==> src/rtl/imem_program_loader.sv <==
// imem_program_loader: packs a byte stream into 16-bit words, writes them to instruction memory, then releases the core
module imem_program_loader #(
  parameter int ADDR_W = 5,
  parameter int BYTE_W = 8,
  parameter int INST_W = 2 * BYTE_W
) (
  input  logic              clk,
  input  logic              reset,
  input  logic              in_valid,
  input  logic [BYTE_W-1:0] in_data,
  input  logic              in_last,
  output logic              in_ready,
  output logic              im_we,
  output logic [ADDR_W-1:0] im_addr,
  output logic [INST_W-1:0] im_wdata,
  output logic              core_reset,
  output logic              load_done,
  output logic [ADDR_W:0]   word_count,
  output logic              err
);
  typedef enum logic [2:0] {IDLE, LOAD_HI, LOAD_LO, FINISH, RUN, ERR} state_t;
  localparam logic [ADDR_W:0] CAP = {1'b1, {ADDR_W{1'b0}}};
  state_t state;
  logic [BYTE_W-1:0] hi;
  logic hs;
  assign hs = in_valid && in_ready;
  always_ff @(posedge clk) begin
    if (reset) begin
      state      <= IDLE;
      hi         <= '0;
      in_ready   <= 1'b0;
      im_we      <= 1'b0;
      im_addr    <= '0;
      im_wdata   <= '0;
      core_reset <= 1'b1;
      load_done  <= 1'b0;
      word_count <= '0;
      err        <= 1'b0;
    end else begin
      im_we <= 1'b0;
      case (state)
        IDLE: begin
          state    <= LOAD_HI;
          in_ready <= 1'b1;
        end
        LOAD_HI: if (hs) begin
          // a last flag on a high byte means an odd or empty program
          if (in_last || word_count == CAP) begin
            state    <= ERR;
            in_ready <= 1'b0;
            err      <= 1'b1;
          end else begin
            hi    <= in_data;
            state <= LOAD_LO;
          end
        end
        LOAD_LO: if (hs) begin
          im_we      <= 1'b1;
          im_addr    <= word_count[ADDR_W-1:0];
          im_wdata   <= {hi, in_data};
          word_count <= word_count + (ADDR_W+1)'(1);
          state      <= in_last ? FINISH : LOAD_HI;
          in_ready   <= !in_last;
        end
        FINISH: begin
          state      <= RUN;
          core_reset <= 1'b0;
          load_done  <= 1'b1;
        end
        default: ;
      endcase
    end
  end
endmodule

==> config.mk <==
export PLATFORM = ihp-sg13g2
export DESIGN_NAME = imem_program_loader
export DESIGN_NICKNAME = d
export VERILOG_FILES = /design/src/rtl/imem_program_loader.sv
export SDC_FILE = /design/constraint.sdc
export NUM_CORES = 1
export LEC_CHECK = 0
export CELL_PAD_IN_SITES_DETAIL_PLACEMENT = 1
export CELL_PAD_IN_SITES_GLOBAL_PLACEMENT = 1
export CORE_MARGIN = 20
export CORE_UTILIZATION = 54
export CTS_BUF_LIST = sg13g2_buf_8
export DETAILED_ROUTE_END_ITERATION = 10
export DONT_BUFFER_PORTS = 1
export PLACE_DENSITY = 0.85
export SETUP_SLACK_MARGIN = 0.3
export SLEW_MARGIN = 20
export SYNTH_ARGS = -nofsm -noshare
export SYNTH_HDL_FRONTEND = slang
export SYNTH_SLANG_ARGS = --single-unit
==> constraint.sdc <==
create_clock -name clk -period 3.3 [get_ports clk]
set_input_delay 0.33 -clock clk [delete_from_list [all_inputs] [get_ports clk]]
set_output_delay 0.33 -clock clk [all_outputs]
set_load 0.01 [all_outputs]
==> ihp-sg13g2_excerpts/config.mk <==
# Some lines of ihp-sg13g2/config.mk
# A value set with ?= is a default, which the design's own settings replace.
export DONT_USE_CELLS += \
sg13g2_lgcp_1 \
sg13g2_sighold \
sg13g2_slgcp_1 \
sg13g2_dfrbp_2
export IO_PLACER_V ?= Metal2
export IO_PLACER_H ?= Metal3
export MIN_ROUTING_LAYER    ?= Metal2
export MAX_ROUTING_LAYER    ?= Metal5
==> ihp-sg13g2_excerpts/tech.lef <==
# Some lines of ihp-sg13g2/lef/sg13g2_tech.lef
LAYER Metal1
  TYPE ROUTING ;
  DIRECTION HORIZONTAL ;
  PITCH 0.42 ;
  WIDTH 0.16 ;
END Metal1
LAYER Metal2
  TYPE ROUTING ;
  DIRECTION VERTICAL ;
  PITCH 0.48 ;
  WIDTH 0.20 ;
END Metal2
LAYER Metal3
  TYPE ROUTING ;
  DIRECTION HORIZONTAL ;
  PITCH 0.42 ;
  WIDTH 0.20 ;
END Metal3
LAYER Metal4
  TYPE ROUTING ;
  DIRECTION VERTICAL ;
  PITCH 0.48 ;
  WIDTH 0.20 ;
END Metal4
LAYER Metal5
  TYPE ROUTING ;
  DIRECTION HORIZONTAL ;
  PITCH 0.42 ;
  WIDTH 0.20 ;
END Metal5
# Some lines of ihp-sg13g2/lef/sg13g2_stdcell.lef
SITE CoreSite
  CLASS CORE ;
  SIZE 0.48 BY 3.78 ;
END CoreSite
==> ihp-sg13g2_excerpts/setRC.tcl <==
# Some lines of ihp-sg13g2/setRC.tcl
# Resistance in kohm and capacitance in pF, per um of wire. Final timing uses extracted values instead.
set_layer_rc -layer Metal2 -resistance 2.53519E-03 -capacitance 1.69121E-04
set_layer_rc -layer Metal3 -resistance 1.54329E-03 -capacitance 1.82832E-04
set_layer_rc -layer Metal4 -resistance 6.31424E-04 -capacitance 1.66454E-04
set_layer_rc -layer Metal5 -resistance 6.84051E-04 -capacitance 8.57431E-05
set_wire_rc -signal -resistance 2.07259E-03 -capacitance 1.73072E-04
set_wire_rc -clock -resistance 2.48603E-03 -capacitance 1.44812E-04
==> ihp-sg13g2_excerpts/cells.lib <==
/* An excerpt, not the whole library; the values are those that the flow read. It holds, for a
   selection of cell families, the type with the most instances after synthesis (run 1). Some cells
   of the worst setup path after layout (run 1) are included. Some of that path's arcs have their
   delay table, with only the index points near the path's slews and loads. The other tables are
   samples, cut to their first index points. Everything else is left out. */
/* ihp-sg13g2/lib/sg13g2_stdcell_typ_1p20V_25C.lib */
library (sg13g2_stdcell_typ_1p20V_25C) {
  delay_model : table_lookup;
  capacitive_load_unit (1,pf);
  leakage_power_unit : "1pW";
  time_unit : "1ns";
  voltage_unit : "1V";
  nom_temperature : 25;
  nom_voltage : 1.2;
  operating_conditions (sg13g2_stdcell_typ_1p20V_25C) {
    process : 1;
    temperature : 25;
    voltage : 1.2;
  }
  lu_table_template (TIMING_DELAY_7x7ds1) {
    variable_1 : input_net_transition;
    variable_2 : total_output_net_capacitance;
  }
  power_lut_template (passive_POWER_7x1ds1) {
    variable_1 : input_transition_time;
  }
  cell (sg13g2_a21oi_1) {
    area : 9.072;
    cell_leakage_power : 114.477;
    pin (Y) {
      direction : "output";
      function : "!((A1*A2)+B1)";
      timing () {
        related_pin : "A1";
        timing_sense : negative_unate;
        timing_type : combinational;
        cell_rise (TIMING_DELAY_7x7ds1) {
          index_1 ("0.0186, 0.0966");
          index_2 ("0.001, 0.0234");
          values ( \
            "0.0469102, 0.178703", \
            "0.0726478, 0.211162" \
          );
        }
      }
    }
    pin (A1) {
      direction : "input";
      capacitance : 0.00301392;
      rise_capacitance : 0.00298592;
      fall_capacitance : 0.00304192;
    }
    pin (A2) {
      direction : "input";
      capacitance : 0.00304949;
      rise_capacitance : 0.00309582;
      fall_capacitance : 0.00300316;
    }
    pin (B1) {
      direction : "input";
      capacitance : 0.00287829;
      rise_capacitance : 0.0029488;
      fall_capacitance : 0.00280779;
    }
  }
  cell (sg13g2_buf_1) {
    area : 7.2576;
    pin (X) {
      direction : "output";
      function : "A";
      timing () {
        related_pin : "A";
        timing_sense : positive_unate;
        timing_type : combinational;
        cell_rise (TIMING_DELAY_7x7ds1) {
          index_1 ("0.0966, 0.174, 0.3294, 0.6408");
          index_2 ("0.0234, 0.039");
          values ( \
            "0.149228, 0.192875", \
            "0.170779, 0.214343", \
            "0.202704, 0.246186", \
            "0.249008, 0.292117" \
          );
        }
      }
    }
    pin (A) {
      direction : "input";
      capacitance : 0.00226339;
      rise_capacitance : 0.00229273;
      fall_capacitance : 0.00223405;
    }
  }
  cell (sg13g2_dfrbpq_1) {
    area : 48.9888;
    cell_leakage_power : 510.516;
    pin (Q) {
      direction : "output";
      function : "IQ";
      timing () {
        related_pin : "CLK";
        timing_sense : non_unate;
        timing_type : rising_edge;
        cell_fall (TIMING_DELAY_7x7ds1) {
          index_1 ("0.0186, 0.0966");
          index_2 ("0.0234, 0.039, 0.0648");
          values ( \
            "0.209118, 0.243731, 0.300859", \
            "0.246853, 0.281603, 0.338701" \
          );
        }
      }
    }
    pin (CLK) {
      direction : "input";
      capacitance : 0.00276968;
      rise_capacitance : 0.00296935;
      fall_capacitance : 0.00253673;
      internal_power () {
        rise_power (passive_POWER_7x1ds1) {
          index_1 ("0.0186, 0.0966, 0.174");
          values ( \
            "0.0110468, 0.0106605, 0.0106869" \
          );
        }
      }
    }
    pin (D) {
      direction : "input";
      capacitance : 0.00141962;
      rise_capacitance : 0.00140953;
      fall_capacitance : 0.00142972;
    }
    pin (RESET_B) {
      direction : "input";
      capacitance : 0.00508666;
      rise_capacitance : 0.00509659;
      fall_capacitance : 0.00507838;
    }
    ff (IQ,IQN) {
      clear : "RESET_B'";
      clocked_on : "CLK";
      next_state : "D";
    }
  }
  cell (sg13g2_nand2_1) {
    area : 7.2576;
    cell_leakage_power : 81.2456;
    pin (Y) {
      direction : "output";
      function : "!(A*B)";
      timing () {
        related_pin : "B";
        timing_sense : negative_unate;
        timing_type : combinational;
        cell_fall (TIMING_DELAY_7x7ds1) {
          index_1 ("0.0966, 0.174");
          index_2 ("0.001, 0.0234");
          values ( \
            "0.0596944, 0.16506", \
            "0.0739712, 0.196359" \
          );
        }
      }
    }
    pin (A) {
      direction : "input";
      capacitance : 0.00288593;
      rise_capacitance : 0.00292764;
      fall_capacitance : 0.00284422;
    }
    pin (B) {
      direction : "input";
      capacitance : 0.00297812;
      rise_capacitance : 0.00309603;
      fall_capacitance : 0.0028602;
    }
  }
  cell (sg13g2_nand2b_1) {
    area : 9.072;
    pin (Y) {
      direction : "output";
      function : "!(!A_N*B)";
      timing () {
        related_pin : "A_N";
        timing_sense : positive_unate;
        timing_type : combinational;
        cell_fall (TIMING_DELAY_7x7ds1) {
          index_1 ("0.0186, 0.0966, 0.174");
          index_2 ("0.0234, 0.039, 0.0648");
          values ( \
            "0.158686, 0.222765, 0.32854", \
            "0.191487, 0.25572, 0.361616", \
            "0.211766, 0.276001, 0.381948" \
          );
        }
      }
    }
    pin (A_N) {
      direction : "input";
      capacitance : 0.00224218;
      rise_capacitance : 0.0022721;
      fall_capacitance : 0.00221226;
    }
    pin (B) {
      direction : "input";
      capacitance : 0.00302537;
      rise_capacitance : 0.00314371;
      fall_capacitance : 0.00290704;
    }
  }
  cell (sg13g2_nor2_1) {
    area : 7.2576;
    pin (Y) {
      direction : "output";
      function : "!(A+B)";
      timing () {
        related_pin : "B";
        timing_sense : negative_unate;
        timing_type : combinational;
        cell_rise (TIMING_DELAY_7x7ds1) {
          index_1 ("0.0966, 0.174");
          index_2 ("0.039, 0.0648");
          values ( \
            "0.293381, 0.442158", \
            "0.327929, 0.476635" \
          );
        }
      }
    }
    pin (A) {
      direction : "input";
      capacitance : 0.00304068;
      rise_capacitance : 0.00301218;
      fall_capacitance : 0.00306918;
    }
    pin (B) {
      direction : "input";
      capacitance : 0.00291906;
      rise_capacitance : 0.00299277;
      fall_capacitance : 0.00284534;
    }
  }
  cell (sg13g2_nor2b_1) {
    area : 9.072;
    cell_leakage_power : 130.258;
    pin (Y) {
      direction : "output";
      function : "!(A+!B_N)";
    }
    pin (A) {
      direction : "input";
      capacitance : 0.00292348;
      rise_capacitance : 0.00299738;
      fall_capacitance : 0.00284958;
    }
    pin (B_N) {
      direction : "input";
      capacitance : 0.00226593;
      rise_capacitance : 0.00229613;
      fall_capacitance : 0.00223574;
    }
  }
}
# Cells and area after synthesis (run 1), for the excerpt's cell types
[synth_cells_by_type]
columns = ["lib_cell", "count", "total_area_um2"]
rows = [
  ["nand2_1", 46, 333.8],
  ["dfrbpq_1", 43, 2106.5],
  ["a21oi_1", 28, 254.0],
  ["nor2b_1", 20, 181.4],
  ["nor2_1", 10, 72.6],
  ["buf_1", 8, 58.1],
  ["nand2b_1", 4, 36.3],
  ["types not in the excerpt (17)", 46, 542.5],
  ["all cells", 205, 3585.3],
]

# Slew, load and delay along the final worst setup path (run 1)
# Loads are pin plus wire capacitance. Wire resistance can move a delay away from a plain table lookup.
[layout_path_start]
path_type = "reg-to-reg"
launch_clk_at_ns = 0.1671
[layout_arcs]
columns = ["lib_cell", "arc", "edge_in_out", "wire_delay_in_ns", "input_slew_ns", "load_pF", "cell_delay_ns", "t_out_ns"]
rows = [
  ["dfrbpq_1", "CLK to Q", "rise to fall", 0.0000, 0.0278, 0.0254, 0.2177, 0.3848],
  ["nand2b_1", "A_N to Y", "fall to fall", 0.0005, 0.0836, 0.0277, 0.2035, 0.5887],
  ["nor2_1", "B to Y", "fall to rise", 0.0002, 0.1668, 0.0409, 0.3356, 0.9244],
  ["buf_1", "A to X", "rise to rise", 0.0006, 0.3488, 0.0367, 0.2423, 1.1673],
  ["buf_1", "A to X", "rise to rise", 0.0008, 0.1563, 0.0380, 0.2062, 1.3743],
  ["nand2_1", "B to Y", "rise to fall", 0.0002, 0.1605, 0.0078, 0.1075, 1.4821],
  ["a21oi_1", "A1 to Y", "fall to rise", 0.0001, 0.0694, 0.0035, 0.0789, 1.5610],
]
[layout_capture]
arrival_ns = 1.5610
required_ns = 3.3429
path_slack_ns = 1.7819

==> results of run 1 <==
worst min-delay path by stage:
stage	to	cells after the start	slack, ps
6_report	state[2]$_SDFFE_PP0P_	1	220
5_1_grt	state[2]$_SDFFE_PP0P_	1	210
4_1_cts	state[2]$_SDFFE_PP0P_	1	220
3_5_place_dp	im_wdata[11]$_SDFFE_PP0P_	2	290
3_3_place_gp	im_wdata[9]$_SDFFE_PP0P_	2	280
2_1_floorplan	im_wdata[10]$_SDFFE_PP0P_	2	270
per-layer routing:
metal,up-vias,wire (µm)
Metal1,763,-
Metal2,671,4057
Metal3,14,2585
Metal4,0,67
Metal5,-,0
where the power goes:
part           switching, µW  internal (µW)  total [µW]
logic                   71.2           52.0         123
clock network            133            205         338
registers               24.5            751         776
cells by family (layout without fill, tap and decap cells):
family,count (synthesis),in the layout
AO/OA/AOI/OAI,36,36
buffers and inverters,17,26
multiplexers,9,9
flip-flops,43,43
XOR/XNOR,6,6
other,1,43
AND/OR/NAND/NOR,93,93
registers in the layout (all words and copies together), names as in the netlist:
name and flops:
word_count 6, im_wdata 16, load_done 1, in_ready 1, err 1, core_reset 1, im_addr 5, state 3
im_we 1, hi 8
through the flow:
stage	std cells	worst slack [ps]	utilization
2_1_floorplan	247	2163	-
3_3_place_gp	242	1915	0.6272
3_5_place_dp	242	1821	0.6272
4_1_cts	256	1780	0.6663
5_1_grt	256	1661	0.6663
6_report	256	1782	0.6663
cells in the final DEF, fill, tap and decap left out:
cell and count:
a21o_1 1, a21oi_1 28, a221oi_1 1, and2_1 1, buf_1 7, buf_8 9
dfrbpq_1 43, inv_1 10, mux2_1 9, nand2_1 46, nand2b_1 4, nand3_1 1
nand3b_1 1, nand4_1 1, nor2_1 10, nor2b_1 20, nor3_1 5, nor3_2 1
nor4_1 2, o21ai_1 6, or4_1 1, tiehi 43, xnor2_1 5, xor2_1 1
synth_stat cells, types with 2 or more instances:
cell / instances
inv_1: 5
nor4_1: 2
o21ai_1: 6
buf_1: 8
nor2_1: 10
buf_2: 4
nand2_1: 46
dfrbpq_1: 43
nor2b_1: 20
mux2_1: 9
a21oi_1: 28
xnor2_1: 5
nand2b_1: 4
nor3_1: 5
area by class of cell:
cell class	count	share of cell area
clock inverter	5	0.006661
sequential	43	0.5155
timing repair buffer	7	0.01243
tie	43	0.07638
multi-input combinational	144	0.3304
inverter	5	0.006661
clock buffer	9	0.05195
==> metrics.md, run 1 <==
| Metric | Value |
|---|---|
| I/O Buffers | 0 |
| GR peak layer | Metal2 |
| R2R Path End | im_wdata[8]$_SDFFE_PP0P_ |
| Initial antenna violation count | 0 |
| Sequential area share after synthesis | 0.5876 |
| Synth top area cells | dfrbpq_1, nand2_1, a21oi_1 |
| Status | finished clean |
| Final worst-path cycle share | 0.4600 |
| Share of layout cells above drive strength 1 | 0.03906 |
| Crit path DAT | 1560 ps |
| Multi-input logic area | 1350 µm² |
| DR vias | 1448 |
| Slew Limit Fails | 0 |
| Setup TNS | 0 ps |
| Area fraction in compound gates after synthesis | 0.09362 |
| Period minus WS final | 1518 ps |
| Hold_buf cts | 0 |
| Hold Path Origin | reset |
| Final Hold Vio Count | 0 |
| Synthesized cell area | 3585 µm² |
| Clock sinks | 43 |
| Row cnt | 20 |
| Top cell type's share of synthesized area | 0.5876 |
| Simple-gate portion of the synthesized area | 0.2131 |
| Path length in cells of the critical path | 6 |
| Crit start category | flop |
| Setup CP Type | reg -> reg |
| Largest net degree at the start of global routing | 51 |
| Final RePlAce weighted congestion | 0.4806 |
| Vias per cell | 5.656 |
| Top cell by count, worst path | buf_1 |
| Metal3 usage | 0.09188 |
| Final wirelength | 6710 µm |
| Synth-to-Final Area Change | 13.97% |
| Core area | 6133 µm² |
| Critical Path RT | 3340 ps |
| PostCTS Resize Cnt | 0 |
| Global route overflow | 0 |
| DIE AREA | 14760 µm² |
| Post-synthesis mux area share | 0.04555 |
| VDD IR max | 2.089 mV |
| DRC errors left | 0 |
| CTS root buf | buf_8 |
| Filler cells | 397 |
| Final setup fails | 0 |
| Ant. Diodes | 0 |
| GRT Total Usage | 0.06711 |
| Worst-path maximum fanout | 8 |
| Antenna-violating nets left | 0 |
| Metal2 Track Usage GR | 0.1889 |
| Slew headroom | 0.8354 |
| Crit path launch | state[0]$_SDFFE_PP0P_ |
| Post-synthesis xor/xnor area fraction | 0.02429 |
| Min Hold Slack | 215.1 ps |
| Reg2Reg Depth | 6 |
| Initial Util | 0.5846 |
| Cell taking the most area after synthesis | dfrbpq_1 |
| # nets final | 265 |
| #FFs+latches synth | 43 |
| Vias in the first global route | 1509 |
| Clock buffer depth | 2 |
| Buf/Inv on CP | 2 |
| Largest stage delay, worst path | 340 ps |
| Hold Path Class | in -> reg |
| CP max-delay cell | nor2_1 |
| Critical path, cell by cell | nand2b_1 > nor2_1 > buf_1 > buf_1 > nand2_1 > a21oi_1 |
| Iter 0 DRT Violations | 77 |
| Post-CTS Setup Bufs | 0 |
| Sequential cell area | 2107 µm² |
| Yosys warns | 1 |
| Layout Skew | 2.046 ps |
| Mean Syn Cell Area | 17.49 µm² |
| Synth Instances | 205 |
| Main combinational cell family by area after synthesis | simple AND/OR/NAND/NOR gates |
| Crit path to | im_wdata[8]$_SDFFE_PP0P_ |
| Design Power | 1237 µW |
| Max-fanout violation count | 0 |
| Htree depth | 3 |
| Synth cell types | 24 |
| Die height | 121.5 µm |
| Top delay family on crit path | simple AND/OR/NAND/NOR gates |
| I/O Pins | 44 |
| CTS tree | built |
| First-pass GRT wire length | 10520 µm |
| PD cells | 302.8 nW/µm² |
| DRT Pass-1 Iters | 4 |
| Maxcap violations | 0 |
| Die Span X | 121.5 µm |
| Unrepaired setup endpoints after global routing | false |
| Crit. End Element | flop |
| Clk slew on worst S/H paths | 30 ps |
| Post-route cell area | 4086 µm² |
| FF-to-FF Start | state[0]$_SDFFE_PP0P_ |
| Leakage | 0.1166 µW |
| Final HPWL from detailed placement | 5023 µm |
| Wirelength per Cell | 26.21 µm |
| Placed instance area | 3847 µm² |
| Dominant synthesized flop cell | dfrbpq_1 |
| Grt Metal4 use | 0 |
| Peak Freq | 0.6587 GHz |
| R2R Setup Slk | 1780 ps |
| Worst-skew pair later-pin latency | 170 ps |
| Num CTS Buffers | 9 |
| N_taps | 0 |
| Slew of the pin with the lowest slew margin | 412.7 ps |
Note: power is estimated with default switching activity, not from simulation.
==> run 2: changes to the inputs <==
--- a/config.mk
+++ b/config.mk
@@ -5,14 +5,15 @@
 export SDC_FILE = /design/constraint.sdc
 export NUM_CORES = 1
 export LEC_CHECK = 0
+export ABC_AREA = 1
 export CELL_PAD_IN_SITES_DETAIL_PLACEMENT = 1
 export CELL_PAD_IN_SITES_GLOBAL_PLACEMENT = 1
 export CORE_MARGIN = 20
-export CORE_UTILIZATION = 54
+export CORE_UTILIZATION = 50
 export CTS_BUF_LIST = sg13g2_buf_8
 export DETAILED_ROUTE_END_ITERATION = 10
 export DONT_BUFFER_PORTS = 1
-export PLACE_DENSITY = 0.85
+export PLACE_DENSITY = 0.79
 export SETUP_SLACK_MARGIN = 0.3
 export SLEW_MARGIN = 20
 export SYNTH_ARGS = -nofsm -noshare
==> constraint.sdc (replaced) <==
create_clock -name clk -period 1.5 [get_ports clk]
set_input_delay 0.15 -clock clk [delete_from_list [all_inputs] [get_ports clk]]
set_output_delay 0.15 -clock clk [all_outputs]
set_load 0.01 [all_outputs]
==> run 2 against run 1 <==
Compared with the run above: hold slack worse by 190 ps; critical path depth is 1 higher; die area is 3.2% higher; register-to-register slack worse by 1500 ps; synthesized cell count is 2.0% lower; count of clock-buffer cells in the layout stayed put; first-iteration DRC count is 1.3% higher; setup slack worse by 1500 ps; clock skew is 1.3 ps higher; combinational power is 140% higher; wire length is 6.5% higher; synthesized area is 3.0% lower; critical endpoint is now hi[0]$_SDFFE_PP0P_; highest routed layer unchanged.
==> metrics.md, run 2 <==
| Metric | Value |
|---|---|
| Max-fanout violation count | 0 |
| Row cnt | 21 |
| Clk slew on worst S/H paths | 30 ps |
| Largest register FFs | 16 |
| Reg2Reg Depth | 7 |
| Cell taking the most area after synthesis | dfrbpq_1 |
| Synth-to-Final Area Change | 18.48% |
| Slew of the pin with the lowest slew margin | 201.9 ps |
| Final RePlAce weighted congestion | 0.5515 |
| Multi-input logic area | 1045 µm² |
| Maxcap violations | 0 |
| Core area | 6592 µm² |
| Iter 0 DRT Violations | 78 |
| Synth cell types | 20 |
| R2R Path End | hi[0]$_SDFFE_PP0P_ |
| Biggest regs | im_wdata (16), hi (8), word_count (6) |
| Final wirelength | 7146 µm |
| Filler cells | 450 |
| FF-to-FF Start | state[2]$_SDFFE_PP0P_ |
| Clock sinks | 43 |
| Setup TNS | 0 ps |
| GRT Total Usage | 0.06328 |
| Clock buffer depth | 2 |
| Most frequent cells in the layout | tiehi, dfrbpq_1, inv_1 |
| Hold Path Class | in -> reg |
| Sequential area share after synthesis | 0.6059 |
| Share of layout cells above drive strength 1 | 0.1144 |
| CTS root buf | buf_8 |
| DRC errors left | 0 |
| I/O Pins | 44 |
| Antenna-violating nets left | 0 |
| Peak Freq | 0.8531 GHz |
| Dominant synthesized flop cell | dfrbpq_1 |
| Num CTS Buffers | 9 |
| I/O Buffers | 0 |
| Synth top area cells | dfrbpq_1, a21oi_1, o21ai_1 |
| Crit path DAT | 1220 ps |
| Synthesized cell area | 3476 µm² |
| Post-synth top cells | dfrbpq_1, a21oi_1, inv_1 |
| Global route overflow | 0 |
| Final setup fails | 0 |
| Leakage | 0.1420 µW |
| Status | finished clean |
| Die height | 123.4 µm |
| Unrepaired setup endpoints after global routing | true |
| WL Metal3 | 3063 µm |
| Wirelength per Cell | 26.37 µm |
| Yosys warns | 1 |
| Post-route insts no fill | 271 |
| Die Span X | 123.4 µm |
| VDD IR max | 3.972 mV |
| Crit start category | flop |
| WL Metal4 | 94 µm |
| Reg with most FFs | im_wdata |
| CTS tree | built |
| Synth Instances | 201 |
| Worst-path maximum fanout | 7 |
| Layout Skew | 3.326 ps |
| Final HPWL from detailed placement | 5310 µm |
| #FFs+latches synth | 43 |
| R2R Setup Slk | 330 ps |
| Setup CP Type | reg -> reg |
| Vias per cell | 5.583 |
| Dpl ws | 218.5 ps |
| Slew headroom | 0.9195 |
| Vias in the first global route | 1554 |
| N_taps | 0 |
| Min Hold Slack | 29.53 ps |
| DIE AREA | 15220 µm² |
| Largest net degree at the start of global routing | 15 |
| Period minus WS final | 1172 ps |
| First-pass GRT wire length | 10510 µm |
| Critical Path RT | 1540 ps |
| Count leader, synth | dfrbpq_1 |
| Initial Util | 0.5274 |
| PnR worst setup slack | 327.9 ps |
| # nets final | 280 |
| Hold Path Origin | reset |
| DR vias | 1513 |
| Worst-skew pair later-pin latency | 170 ps |
| Final worst-path cycle share | 0.7814 |
| Crit. End Element | flop |
| Wl on Metal2 | 3987 µm |
| Sequential cell area | 2108 µm² |
| Design Power | 2818 µW |
| Min-Delay Endpoint | state[0]$_SDFFE_PP0P_ |
| DRT Pass-1 Iters | 4 |
| Hold_buf cts | 0 |
| Most common cell after layout, fill and taps aside | tiehi |
| Placed Cells | 248 |
| PD cells | 684.3 nW/µm² |
| Ant. Diodes | 0 |
| Top cell type's share of synthesized area | 0.6059 |
| Initial antenna violation count | 0 |
| Final Hold Vio Count | 0 |
| Hold Path Depth | 1 |
| Htree depth | 3 |
| Mean Syn Cell Area | 17.30 µm² |
| Slew Limit Fails | 0 |
## run 2: cell types whose count changed in the layout (fill, tap and decap cells not counted), sizes merged, moves of 7 or more
cell,change
nand2,-34
nor2,+7
nor2b,-20
inv,+30
o21ai,+25
buf,+16
mux2,-9
a21oi,+10
## run 2: per-layer routing
layer / track usage / share of wire / vias to the layer above
Metal1: - / - / 787
Metal2: 0.1645 / 0.56 / 704
Metal3: 0.09701 / 0.43 / 22
Metal4: 0 / 0.013 / 0
Metal5: 0 / 0 / -
## run 2: cells by family after synthesis
| family | after synthesis | synth area share |
|---|---|---|
| compound gates | 71 | 0.1905 |
| buf+inv | 44 | 0.09447 |
| flops | 43 | 0.6059 |
| simple gates | 41 | 0.1028 |
| xor+xnor | 1 | 0.004175 |
| other cells | 1 | 0.002088 |
## run 2: per-stage QoR
step	area [µm²]	utilization
2_1_floorplan	3781	-
3_3_place_gp	3754	0.5695
3_5_place_dp	3754	0.5695
4_1_cts	4032	0.6116
5_1_grt	4119	0.6248
6_report	4119	0.6248
## run 2: worst max-delay path by stage
stage                          startpoint                    end  slack [ps]
2_1_floorplan       state[0]$_SDFFE_PP0P_     hi[0]$_SDFFE_PP0P_         470
3_3_place_gp        state[0]$_SDFFE_PP0P_     hi[7]$_SDFFE_PP0P_         300
3_5_place_dp        state[0]$_SDFFE_PP0P_     hi[7]$_SDFFE_PP0P_         220
4_1_cts        word_count[2]$_SDFFE_PP0P_     hi[7]$_SDFFE_PP0P_         330
5_1_grt             state[2]$_SDFFE_PP0P_  in_ready$_SDFFE_PP0P_         250
6_report            state[2]$_SDFFE_PP0P_     hi[0]$_SDFFE_PP0P_         330
## run 2: area by class of cell
cell class | instances | share of cell area
flip-flops and latches | 43 | 0.5119
repair buffers | 23 | 0.05198
multi-input cells | 113 | 0.2537
clock inverters | 5 | 0.006608
tie cells | 43 | 0.07577
inverters | 35 | 0.04846
clock buffers | 9 | 0.05154
## run 2: critical path: stages, from the launching register on
cell      delay (ps)
dfrbpq_1         250
nor3_2           210
inv_2             70
nor3_2           120
buf_8            110
buf_1            100
o21ai_1          100
a21oi_2           80
## run 2: power by group
group	switching [µW]	internal (µW)	total [µW]
combinational	193	107	301
sequential	76.9	1690	1770
clock	300	451	751
total	570	2250	2820
## run 2: timing repair
action	4_1_cts	5_1_grt
gates resized for setup	1	10
endpoints found under the setup margin	6	21
setup buffers	4	5
pin swaps	2	3
hold endpoints to repair	0	0
==> run 3: changes to the inputs <==
--- a/config.mk
+++ b/config.mk
@@ -9,11 +9,11 @@
 export CELL_PAD_IN_SITES_DETAIL_PLACEMENT = 1
 export CELL_PAD_IN_SITES_GLOBAL_PLACEMENT = 1
 export CORE_MARGIN = 20
-export CORE_UTILIZATION = 50
+export CORE_UTILIZATION = 45
 export CTS_BUF_LIST = sg13g2_buf_8
 export DETAILED_ROUTE_END_ITERATION = 10
 export DONT_BUFFER_PORTS = 1
-export PLACE_DENSITY = 0.79
+export PLACE_DENSITY = 0.75
 export SETUP_SLACK_MARGIN = 0.3
 export SLEW_MARGIN = 20
 export SYNTH_ARGS = -nofsm -noshare
==> constraint.sdc (replaced) <==
create_clock -name clk -period 1 [get_ports clk]
set_input_delay 0.1 -clock clk [delete_from_list [all_inputs] [get_ports clk]]
set_output_delay 0.1 -clock clk [all_outputs]
set_load 0.01 [all_outputs]
==> run 3 against run 2 <==
Compared with the run above: clock skew grew 2.5 ps; combinational power grew to 3.1 times the previous value; die area grew 7.4%; sequential power grew 49%; non-clock buffer count grew 53; the flow now finishes with violations (setup timing); count of clock-buffer cells in the layout is the same; final cell count grew 20%; global-route usage grew 1.2 points.
==> metrics.md, run 3 (same netlist as run 2, synthesis figures left out) <==
| Metric | Value |
|---|---|
| Crit path to | im_wdata[6]$_SDFFE_PP0P_ |
| R2R Setup Slk | -140 ps |
| Top cell by count, worst path | buf_16 |
| Hold Path Class | in -> reg |
| R2R Path End | im_wdata[6]$_SDFFE_PP0P_ |
| Worst-path maximum fanout | 8 |
| Global route overflow | 0 |
| Reg2Reg Depth | 9 |
| Critical path, cell by cell | inv_2 > nor3_2 > nand2_2 > buf_2 > inv_4 > buf_16 > buf_16 > o21ai_1 > a21oi_2 |
| Die Span X | 127.9 µm |
| Die height | 127.9 µm |
| Max-fanout violation count | 0 |
| DRC errors left | 0 |
| Wirelength per Cell | 31.11 µm |
| Crit path launch | state[1]$_SDFFE_PP0P_ |
| Clock sinks | 43 |
| Layout Skew | 5.872 ps |
| Setup CP Type | reg -> reg |
| Largest net degree at the start of global routing | 13 |
| Row cnt | 22 |
| N_taps | 0 |
| Peak Freq | 0.8803 GHz |
| Period minus WS final | 1136 ps |
| Post-route cell area | 5124 µm² |
| Final worst-path cycle share | 1.136 |
| Reg with most FFs | im_wdata |
| Top delay family on crit path | buffers and inverters |
| Final setup fails | 39 |
| Slew of the pin with the lowest slew margin | 239.4 ps |
| Htree depth | 3 |
| Post-route insts no fill | 326 |
| DIE AREA | 16360 µm² |
| Path length in cells of the critical path | 9 |
| CTS tree | built |
| Core area | 7265 µm² |
| Failing checks | setup timing |
| I/O Pins | 44 |
| FF-to-FF Start | state[1]$_SDFFE_PP0P_ |
| Crit. End Element | flop |
| Status | complete, but fails checks |
| Initial antenna violation count | 0 |
| Crit path DAT | 1180 ps |
| Biggest regs | im_wdata (16), hi (8), word_count (6) |
| Setup TNS | -3035 ps |
| Buf/Inv on CP | 5 |
| Share of layout cells above drive strength 1 | 0.3098 |
| Vias per cell | 5.684 |
| DRT Pass-1 Iters | 4 |
| Final RePlAce weighted congestion | 0.4973 |
| Synth-to-Final Area Change | 47.39% |
| I/O Buffers | 0 |
| Clock buffer depth | 2 |
| Worst-skew pair later-pin latency | 170 ps |
| Largest register FFs | 16 |
| Vias in the first global route | 1865 |
| Placed Cells | 263 |
| Most frequent cells in the layout | tiehi, buf_1, inv_1, dfrbpq_1, o21ai_1 |
| Critical Path RT | 1050 ps |
| PnR worst setup slack | -135.9 ps |
| VDD IR max | 6.850 mV |
| Final Hold Vio Count | 0 |
| Leakage | 0.1339 µW |
| Crit start category | flop |
| Num CTS Buffers | 9 |
| Final wirelength | 10140 µm |
| PD cells | 929.5 nW/µm² |
| Largest stage delay, worst path | 210 ps |
| Antenna-violating nets left | 0 |
| Final HPWL from detailed placement | 5389 µm |
| Slew headroom | 0.9045 |
| Ant. Diodes | 0 |
| CTS root buf | buf_8 |
| Slew Limit Fails | 0 |
| Clk slew on worst S/H paths | 30 ps |
| GRT Total Usage | 0.07488 |
| Maxcap violations | 0 |
| Iter 0 DRT Violations | 121 |
| First-pass GRT wire length | 13000 µm |
| # nets final | 333 |
| Most common cell after layout, fill and taps aside | tiehi |
| Initial Util | 0.4785 |
| CP max-delay cell | dfrbpq_2 |
| Unrepaired setup endpoints after global routing | true |
| DR vias | 1853 |
| Placed instance area | 3988 µm² |
-- run 3: cell types whose count changed in the layout (fill, tap and decap cells not counted), moves of 7 or more --
cell / before / now
a21oi_2: 2 / 18
dfrbpq_1: 42 / 35
buf_1: 16 / 41
a21oi_1: 36 / 20
dfrbpq_2: 1 / 8
nand2_1: 9 / 2
nand2_2: 3 / 10
buf_2: 4 / 15
buf_8: 11 / 22
-- run 3: repair_timing --
action / in CTS / in global routing
endpoints found under the hold margin: 12 / 0
pin swaps: 16 / 14
setup endpoints to repair: 43 / 43
hold buffers: 1 / 0
setup buffers: 34 / 10
gates resized for setup: 50 / 24
-- run 3: area by class of cell --
class                           count  area [µm²]
Clock buffer                        9       212.3
Sequential cell                    43        2121
Fill cell                         460        2141
Inverter                           35       210.5
Tie cell                           43       312.1
Timing Repair Buffer               76        1029
Clock inverter                      7       38.10
Multi-Input combinational cell    113        1201
-- run 3: worst min-delay path by stage --
| stage | start | end | cells after the start |
|---|---|---|---|
| detailed placement | reset | load_done$_SDFFE_PP0P_ | 1 |
| global placement | reset | load_done$_SDFFE_PP0P_ | 1 |
| floorplan | reset | word_count[0]$_SDFFE_PP0P_ | 1 |
| finish | reset | core_reset$_SDFFE_PP1P_ | 1 |
| CTS | reset | core_reset$_SDFFE_PP1P_ | 1 |
| global route | reset | core_reset$_SDFFE_PP1P_ | 1 |
-- run 3: power by group --
group          switching, µW  internal [µW]
Sequential               102           2540
Combinational            528            413
Clock                    494            683
Total                   1120           3640
-- run 3: layer usage --
metal | routed length (µm) | global-route usage
Metal4 | 449 | 0
Metal3 | 3822 | 0.1038
Metal2 | 5871 | 0.2091
Metal5 | 0 | 0
-- run 3: metrics by stage --
stage	hold WS, ps	power (µW)	setup WS [ps]	util
2_1_floorplan	158.4	2976	4.143	-
3_3_place_gp	162.1	3079	10.80	0.5490
3_5_place_dp	164.7	3118	-72.30	0.5490
4_1_cts	17.83	4510	-37.02	0.6678
5_1_grt	12.54	4904	-203.7	0.7053
6_report	21.29	4762	-135.9	0.7053
